File: src/rtl/fp_pkg.sv
// Shared floating-point operand types: class codes, unpacked-operand layouts and helpers.
// Used by the operand unpack stage and by the downstream special-case stage.
package fp_pkg;

    typedef enum logic [2:0] {
        FP_ZERO = 3'b000,
        FP_INF  = 3'b001,
        FP_SUB  = 3'b010,
        FP_NORM = 3'b011,
        FP_NAN  = 3'b100
    } fp_type_e;

    // Split IEEE-754 single fields plus class code (35 bits).
    typedef struct packed {
        logic       sign;
        logic [7:0] exp;
        logic [22:0] frac;
        fp_type_e   cls;
    } fp_field_t;

    // Full 38-bit unpacked operand as consumed by the special-case stage.
    typedef struct packed {
        fp_field_t f;
        logic      hidden;
        logic      is_snan;
        logic      is_qnan;
    } fp_unpacked_t;

    typedef struct packed {
        fp_field_t a;
        fp_field_t b;
    } fp_pair_t;

    typedef enum logic [1:0] {
        OCC_EMPTY = 2'd0,
        OCC_ONE   = 2'd1,
        OCC_FULL  = 2'd2
    } occ_e;

    // Signalling NaN: NaN class with the quiet bit (frac MSB) clear.
    function automatic logic fp_is_snan(input fp_type_e cls, input logic [22:0] frac);
        return (cls == FP_NAN) && !frac[22];
    endfunction

    function automatic fp_unpacked_t fp_extend(input fp_field_t f);
        fp_unpacked_t u;
        u.f       = f;
        u.hidden  = (f.cls == FP_NORM);
        u.is_snan = fp_is_snan(f.cls, f.frac);
        u.is_qnan = (f.cls == FP_NAN) && f.frac[22];
        return u;
    endfunction

endpackage

File: src/rtl/fp_classify.sv
// Combinational split of a raw single-precision operand into sign/exponent/fraction and class code.
// Zero latency; no flow control.
module fp_classify
    import fp_pkg::*;
(
    input  logic [31:0] op,
    output logic        sign,
    output logic [7:0]  exp,
    output logic [22:0] frac,
    output fp_type_e    cls
);

    always_comb begin
        sign = op[31];
        exp  = op[30:23];
        frac = op[22:0];
        cls  = FP_NORM;
        if (op[30:23] == 8'h00) begin
            cls = (op[22:0] == 23'd0) ? FP_ZERO : FP_SUB;
        end else if (op[30:23] == 8'hFF) begin
            cls = (op[22:0] == 23'd0) ? FP_INF : FP_NAN;
        end
    end

endmodule

File: src/rtl/fp_operand_unpack.sv
// Classifies operand pairs at acceptance into a 2-entry FIFO; output visible 1 cycle after accept.
// in_ready depends only on registered occupancy (low when full); outputs hold while out_ready is low.
module fp_operand_unpack
    import fp_pkg::*;
#(
    parameter int DEPTH = 2
) (
    input  logic        clk,
    input  logic        rst,
    input  logic        in_valid,
    output logic        in_ready,
    input  logic [31:0] opa,
    input  logic [31:0] opb,
    input  logic        clr_flags,
    output logic        out_valid,
    input  logic        out_ready,
    output logic        sign_A,
    output logic        sign_B,
    output logic [7:0]  exp_A,
    output logic [7:0]  exp_B,
    output logic [22:0] mantis_A,
    output logic [22:0] mantis_B,
    output logic [2:0]  type_A,
    output logic [2:0]  type_B,
    output logic        snan_seen,
    output logic [15:0] pair_count
);

    localparam int PTR_W = $clog2(DEPTH);

    fp_field_t  cls_a;
    fp_field_t  cls_b;
    fp_pair_t   mem [DEPTH];
    fp_pair_t   head;
    logic [PTR_W-1:0] wr_ptr;
    logic [PTR_W-1:0] rd_ptr;
    occ_e       occ;
    occ_e       occ_nxt;
    logic       push;
    logic       pop;
    logic       snan_in;

    fp_classify u_cls_a (
        .op   (opa),
        .sign (cls_a.sign),
        .exp  (cls_a.exp),
        .frac (cls_a.frac),
        .cls  (cls_a.cls)
    );

    fp_classify u_cls_b (
        .op   (opb),
        .sign (cls_b.sign),
        .exp  (cls_b.exp),
        .frac (cls_b.frac),
        .cls  (cls_b.cls)
    );

    assign push    = in_valid && in_ready;
    assign pop     = out_valid && out_ready;
    assign snan_in = fp_is_snan(cls_a.cls, cls_a.frac) || fp_is_snan(cls_b.cls, cls_b.frac);

    always_ff @(posedge clk or posedge rst) begin
        if (rst) begin
            occ <= OCC_EMPTY;
        end else begin
            occ <= occ_nxt;
        end
    end

    always_comb begin
        occ_nxt   = occ;
        in_ready  = 1'b1;
        out_valid = 1'b0;
        case (occ)
            OCC_EMPTY: begin
                if (push) occ_nxt = OCC_ONE;
            end
            OCC_ONE: begin
                out_valid = 1'b1;
                if (push && !pop)      occ_nxt = OCC_FULL;
                else if (pop && !push) occ_nxt = OCC_EMPTY;
            end
            OCC_FULL: begin
                in_ready  = 1'b0;
                out_valid = 1'b1;
                if (pop) occ_nxt = OCC_ONE;
            end
            default: occ_nxt = OCC_EMPTY;
        endcase
    end

    // Entries reset to zero so the idle outputs are defined, not X.
    always_ff @(posedge clk or posedge rst) begin
        if (rst) begin
            for (int i = 0; i < DEPTH; i++) begin
                mem[i] <= '0;
            end
            wr_ptr <= '0;
            rd_ptr <= '0;
        end else begin
            if (push) begin
                mem[wr_ptr] <= '{a: cls_a, b: cls_b};
                wr_ptr      <= wr_ptr + 1'b1;
            end
            if (pop) begin
                rd_ptr <= rd_ptr + 1'b1;
            end
        end
    end

    // A new signalling NaN wins over a same-cycle clear.
    always_ff @(posedge clk or posedge rst) begin
        if (rst) begin
            snan_seen  <= 1'b0;
            pair_count <= 16'd0;
        end else begin
            if (push && snan_in) begin
                snan_seen <= 1'b1;
            end else if (clr_flags) begin
                snan_seen <= 1'b0;
            end
            if (push && (pair_count != 16'hFFFF)) begin
                pair_count <= pair_count + 16'd1;
            end
        end
    end

    assign head     = mem[rd_ptr];
    assign sign_A   = head.a.sign;
    assign sign_B   = head.b.sign;
    assign exp_A    = head.a.exp;
    assign exp_B    = head.b.exp;
    assign mantis_A = head.a.frac;
    assign mantis_B = head.b.frac;
    assign type_A   = head.a.cls;
    assign type_B   = head.b.cls;

endmodule
File: config.mk
export PLATFORM = ihp-sg13g2
export DESIGN_NAME = fp_operand_unpack
export DESIGN_NICKNAME = d
export VERILOG_FILES = /design/src/rtl/fp_pkg.sv /design/src/rtl/fp_classify.sv /design/src/rtl/fp_operand_unpack.sv
export SDC_FILE = /design/constraint.sdc
export NUM_CORES = 1
export LEC_CHECK = 0
export CORE_ASPECT_RATIO = 0.8
export CORE_MARGIN = 20
export CORE_UTILIZATION = 56
export CTS_CLUSTER_SIZE = 7
export DETAILED_ROUTE_END_ITERATION = 10
export DONT_BUFFER_PORTS = 1
export HOLD_SLACK_MARGIN = 0.1
export PLACE_DENSITY = 0.81
export SYNTH_ARGS = -nofsm -noshare
export SYNTH_HDL_FRONTEND = slang
export SYNTH_SLANG_ARGS = --single-unit
File: constraint.sdc
create_clock -name clk -period 3.35 [get_ports clk]
set_input_delay 0.1675 -clock clk [delete_from_list [all_inputs] [get_ports clk]]
set_output_delay 0.1675 -clock clk [all_outputs]
set_load 0.02 [all_outputs]
==> results.sh <==
export IMPL_outcome="complete, but fails checks"
export IMPL_failed_checks="max-fanout violations"
export IMPL_synth_avg_cell_area_sq_um=26.1
export IMPL_muxShareOfSynthArea_pct=27.6
export IMPL_drc=0
export IMPL_holdPathStages=4
export IMPL_cp_required_ps=3180
export IMPL_cts_sinks=161
export IMPL_port_buffers=0
export IMPL_max_slew_margin_pct=89.2
export IMPL_timing_hold_ws_ps=119
export IMPL_busiest_layer="Metal2"
export IMPL_ys_types=28
export IMPL_hold_path_startpoint="opa[25]"
export IMPL_drt_total_wl_um=26400
export IMPL_antenna_found_initial=0
export IMPL_post_route_period_util_pct=54.0
export IMPL_grt_pass1_vias=5062
export IMPL_clock_skew_ps=5.32
export IMPL_wire_per_inst_um=39.9
export IMPL_hold_path_end="mem[107]$_DFFE_PP0P_"
export IMPL_post_place_ws_ps=1660
export IMPL_cts_root_buf="buf_8"
export IMPL_cts_resized=0
export IMPL_yosys_area_share_simple_pct=6.43
export IMPL_postLayoutCoreUtil_pct=70.1
export IMPL_register_area_sq_um=7890
export IMPL_syn_area_sq_um=13300
export IMPL_synth_comb_area_leader="multiplexers"
export IMPL_placementRows=35
export IMPL_maxSlewViolCount=0
export IMPL_ys_warnings_count=1
export IMPL_reg2regPathDepth=7
export IMPL_synth_seq_area_share_pct=59.5
export IMPL_cp_arrival_ps=1640
export IMPL_drt_iter0_drc=163
export IMPL_end_kind="primary output"
export IMPL_ys_ff_latch=161
export IMPL_clk_path_buf_depth=3
export IMPL_setup_ws_ps=1540
export IMPL_die_area_sq_um=37700
export IMPL_grtUsagemetal3_pct=15.0
export IMPL_core_area_sq_um=22700
export IMPL_track_usage_pct=9.46
export IMPL_p_leak_nw=587
export IMPL_synthCells=508
export IMPL_worst_path_max_fanout=8
export IMPL_ant_nets=0
export IMPL_cts_tree="done"
export IMPL_start_util_pct=58.3
export IMPL_vdd_drop_max_uv=6550
export IMPL_synth_nets=577
export IMPL_synthXorXnorAreaFrac_pct=1.86
export IMPL_die_y_um=178
export IMPL_grt_max_degree=17
export IMPL_crit_type="reg -> out"
export IMPL_power_density_nw_per_um2=512
export IMPL_insertion_delay_ps=370
export IMPL_multi_input_area_sq_um=4960
export IMPL_reg2reg_to="mem[139]$_DFFE_PP0P_"
export IMPL_setup_viol=0
export IMPL_tightestPinTransition_ps=270
export IMPL_hold_viol=0
export IMPL_drive_gt1_share_pct=9.83
export IMPL_clk_pin_slew_ps=30
export IMPL_diodes=0
export IMPL_period_minus_slack_ps=1810
export IMPL_firstDrtPassIters=4
export IMPL_use_metal2_pct=23.8
export IMPL_hold_class="in -> reg"
export IMPL_overflow=0
export IMPL_setup_tns_ps=0
export IMPL_cts_buffers=49
export IMPL_vias=4517
export IMPL_start_kind="flip-flop"
export IMPL_io_pins=158
export IMPL_synthToLayoutAreaGrowth_pct=20.2
export IMPL_synth_compound_area_share_pct=1.46
export IMPL_dpl_hpwl_um=19000
export IMPL_htreeDepth=5
export IMPL_r2r_slack_ps=1660
export IMPL_die_w_um=212
export IMPL_fin_area_sq_um=15900
export IMPL_r2r_start="occ[0]$_DFFE_PP0P_"
export IMPL_grt_pass1_wl_um=39900
export IMPL_vias_per_cell=6.83
export IMPL_fmaxAchievable_ghz=0.552
export IMPL_dpl_cell_area_sq_um=13300
export IMPL_rsz0062_at_grt="false"
export IMPL_drv_fanout=1
export IMPL_final_fill_count=855
export IMPL_tap_cells=0
export IMPL_maxCapViolCount=0
export IMPL_nNetsFinal=731
export IMPL_gp_congestion=0.548
export IMPL_metal4_usage_pct=0
cell usage after synthesis:
master	n	area share (%)
nor3_1	6	0.41
buf_2	2	0.14
and2_2	1	0.082
a21oi_2	1	0.11
buf_1	8	0.44
nand2_1	20	1.1
buf_4	3	0.33
mux2_1	202	28
xnor2_1	13	1.4
o21ai_1	14	0.96
a21o_1	2	0.19
nor3_2	1	0.12
and3_1	1	0.096
nand2b_2	2	0.22
xor2_1	4	0.44
nor4_1	8	0.66
buf_8	12	2.1
nor2b_1	3	0.21
nand3_1	6	0.41
and2_1	5	0.34
dfrbpq_1	161	59
inv_1	2	0.082
nand2_2	3	0.25
and4_1	2	0.22
nor4_2	7	1.1
a21oi_1	3	0.21
nor2_1	5	0.27
nand4_1	11	0.90
how the worst max path moves through the flow:
stage | startpoint | endpoint | slack, ps | depth (start not counted)
2_1_floorplan | rst | mem[0]$_DFFE_PP0P_ | 230 | 1
3_5_place_dp | occ[0]$_DFFE_PP0P_ | mem[90]$_DFFE_PP0P_ | 1660 | 7
5_1_grt | rd_ptr$_DFFE_PP0P_ | exp_B[5] | 1420 | 4
3_3_place_gp | occ[0]$_DFFE_PP0P_ | mem[94]$_DFFE_PP0P_ | 1740 | 7
6_report | rd_ptr$_DFFE_PP0P_ | exp_B[5] | 1540 | 4
4_1_cts | rd_ptr$_DFFE_PP0P_ | exp_B[5] | 1500 | 4
report_power, final:
group          internal (mW)  switching [mW]
clock                   1.41           0.631
sequential              3.75           0.363
combinational           1.02           0.983
timing repair:
item | in CTS | in global routing
setup buffers | 0 | 0
hold endpoints to repair | 141 | 0
hold buffers | 70 | 0
cells by family after synthesis:
| group | after synthesis |
|---|---|
| and+or+nand+nor | 81 |
| DFF | 161 |
| buffers and inverters | 27 |
| xor gates and xnor gates | 17 |
| muxes | 202 |
| AOI/OAI and AO/OA | 20 |
state kept, by name, summed over array words and instances, names as in the netlist:
signal	flops
rd_ptr	1
mem	140
occ	2
snan_seen	1
pair_count	16
wr_ptr	1
cell type report:
| cell class | instances | area share [%] |
|---|---|---|
| clock buffer | 49 | 9.44 |
| multi-input combinational | 320 | 31.1 |
| clock inverter | 1 | 0.0342 |
| inverter | 2 | 0.0683 |
| timing repair buffer | 128 | 9.86 |
| sequential | 161 | 49.5 |
cells in the final DEF (no fill, tap or decap):
cell type,netlist,routed
xnor2_1,13,13
and4_1,2,2
dlygate4sd3_1,0,70
a21oi_1,3,3
nor2_1,5,5
nand2b_2,2,2
buf_4,3,1
a21o_1,2,2
dfrbpq_1,161,161
nand2_2,3,3
and3_1,1,1
nand2_1,20,20
nand3_1,6,6
mux2_1,202,202
inv_1,2,3
and2_1,5,5
nor3_2,1,1
nor2b_1,3,3
and2_2,1,1
o21ai_1,14,14
nor4_2,7,7
buf_8,12,33
nand4_1,11,11
xor2_1,4,4
nor3_1,6,6
a21oi_2,1,1
nor4_1,8,8
buf_1,8,57
buf_16,0,16
metrics by stage:
stage,power [mW],instances
CTS,8.19,661
finish,8.16,661
global placement,6.01,541
floorplan,5.73,508
global route,8.47,661
detailed placement,6.08,541
routing by layer:
metal	share of wire, %	up-vias	wire length [um]
Metal1	-	2290	-
Metal2	54	2191	14300
Metal3	45	36	11900
Metal4	0.47	0	124
Metal5	0	-	0
worst max-delay path, stage by stage, from the launching register on:
cell and delay [ps]:
dfrbpq_1 270, buf_1 250, buf_1 210, buf_1 260, mux2_1 280
Note: power is estimated with default switching activity, not from simulation.
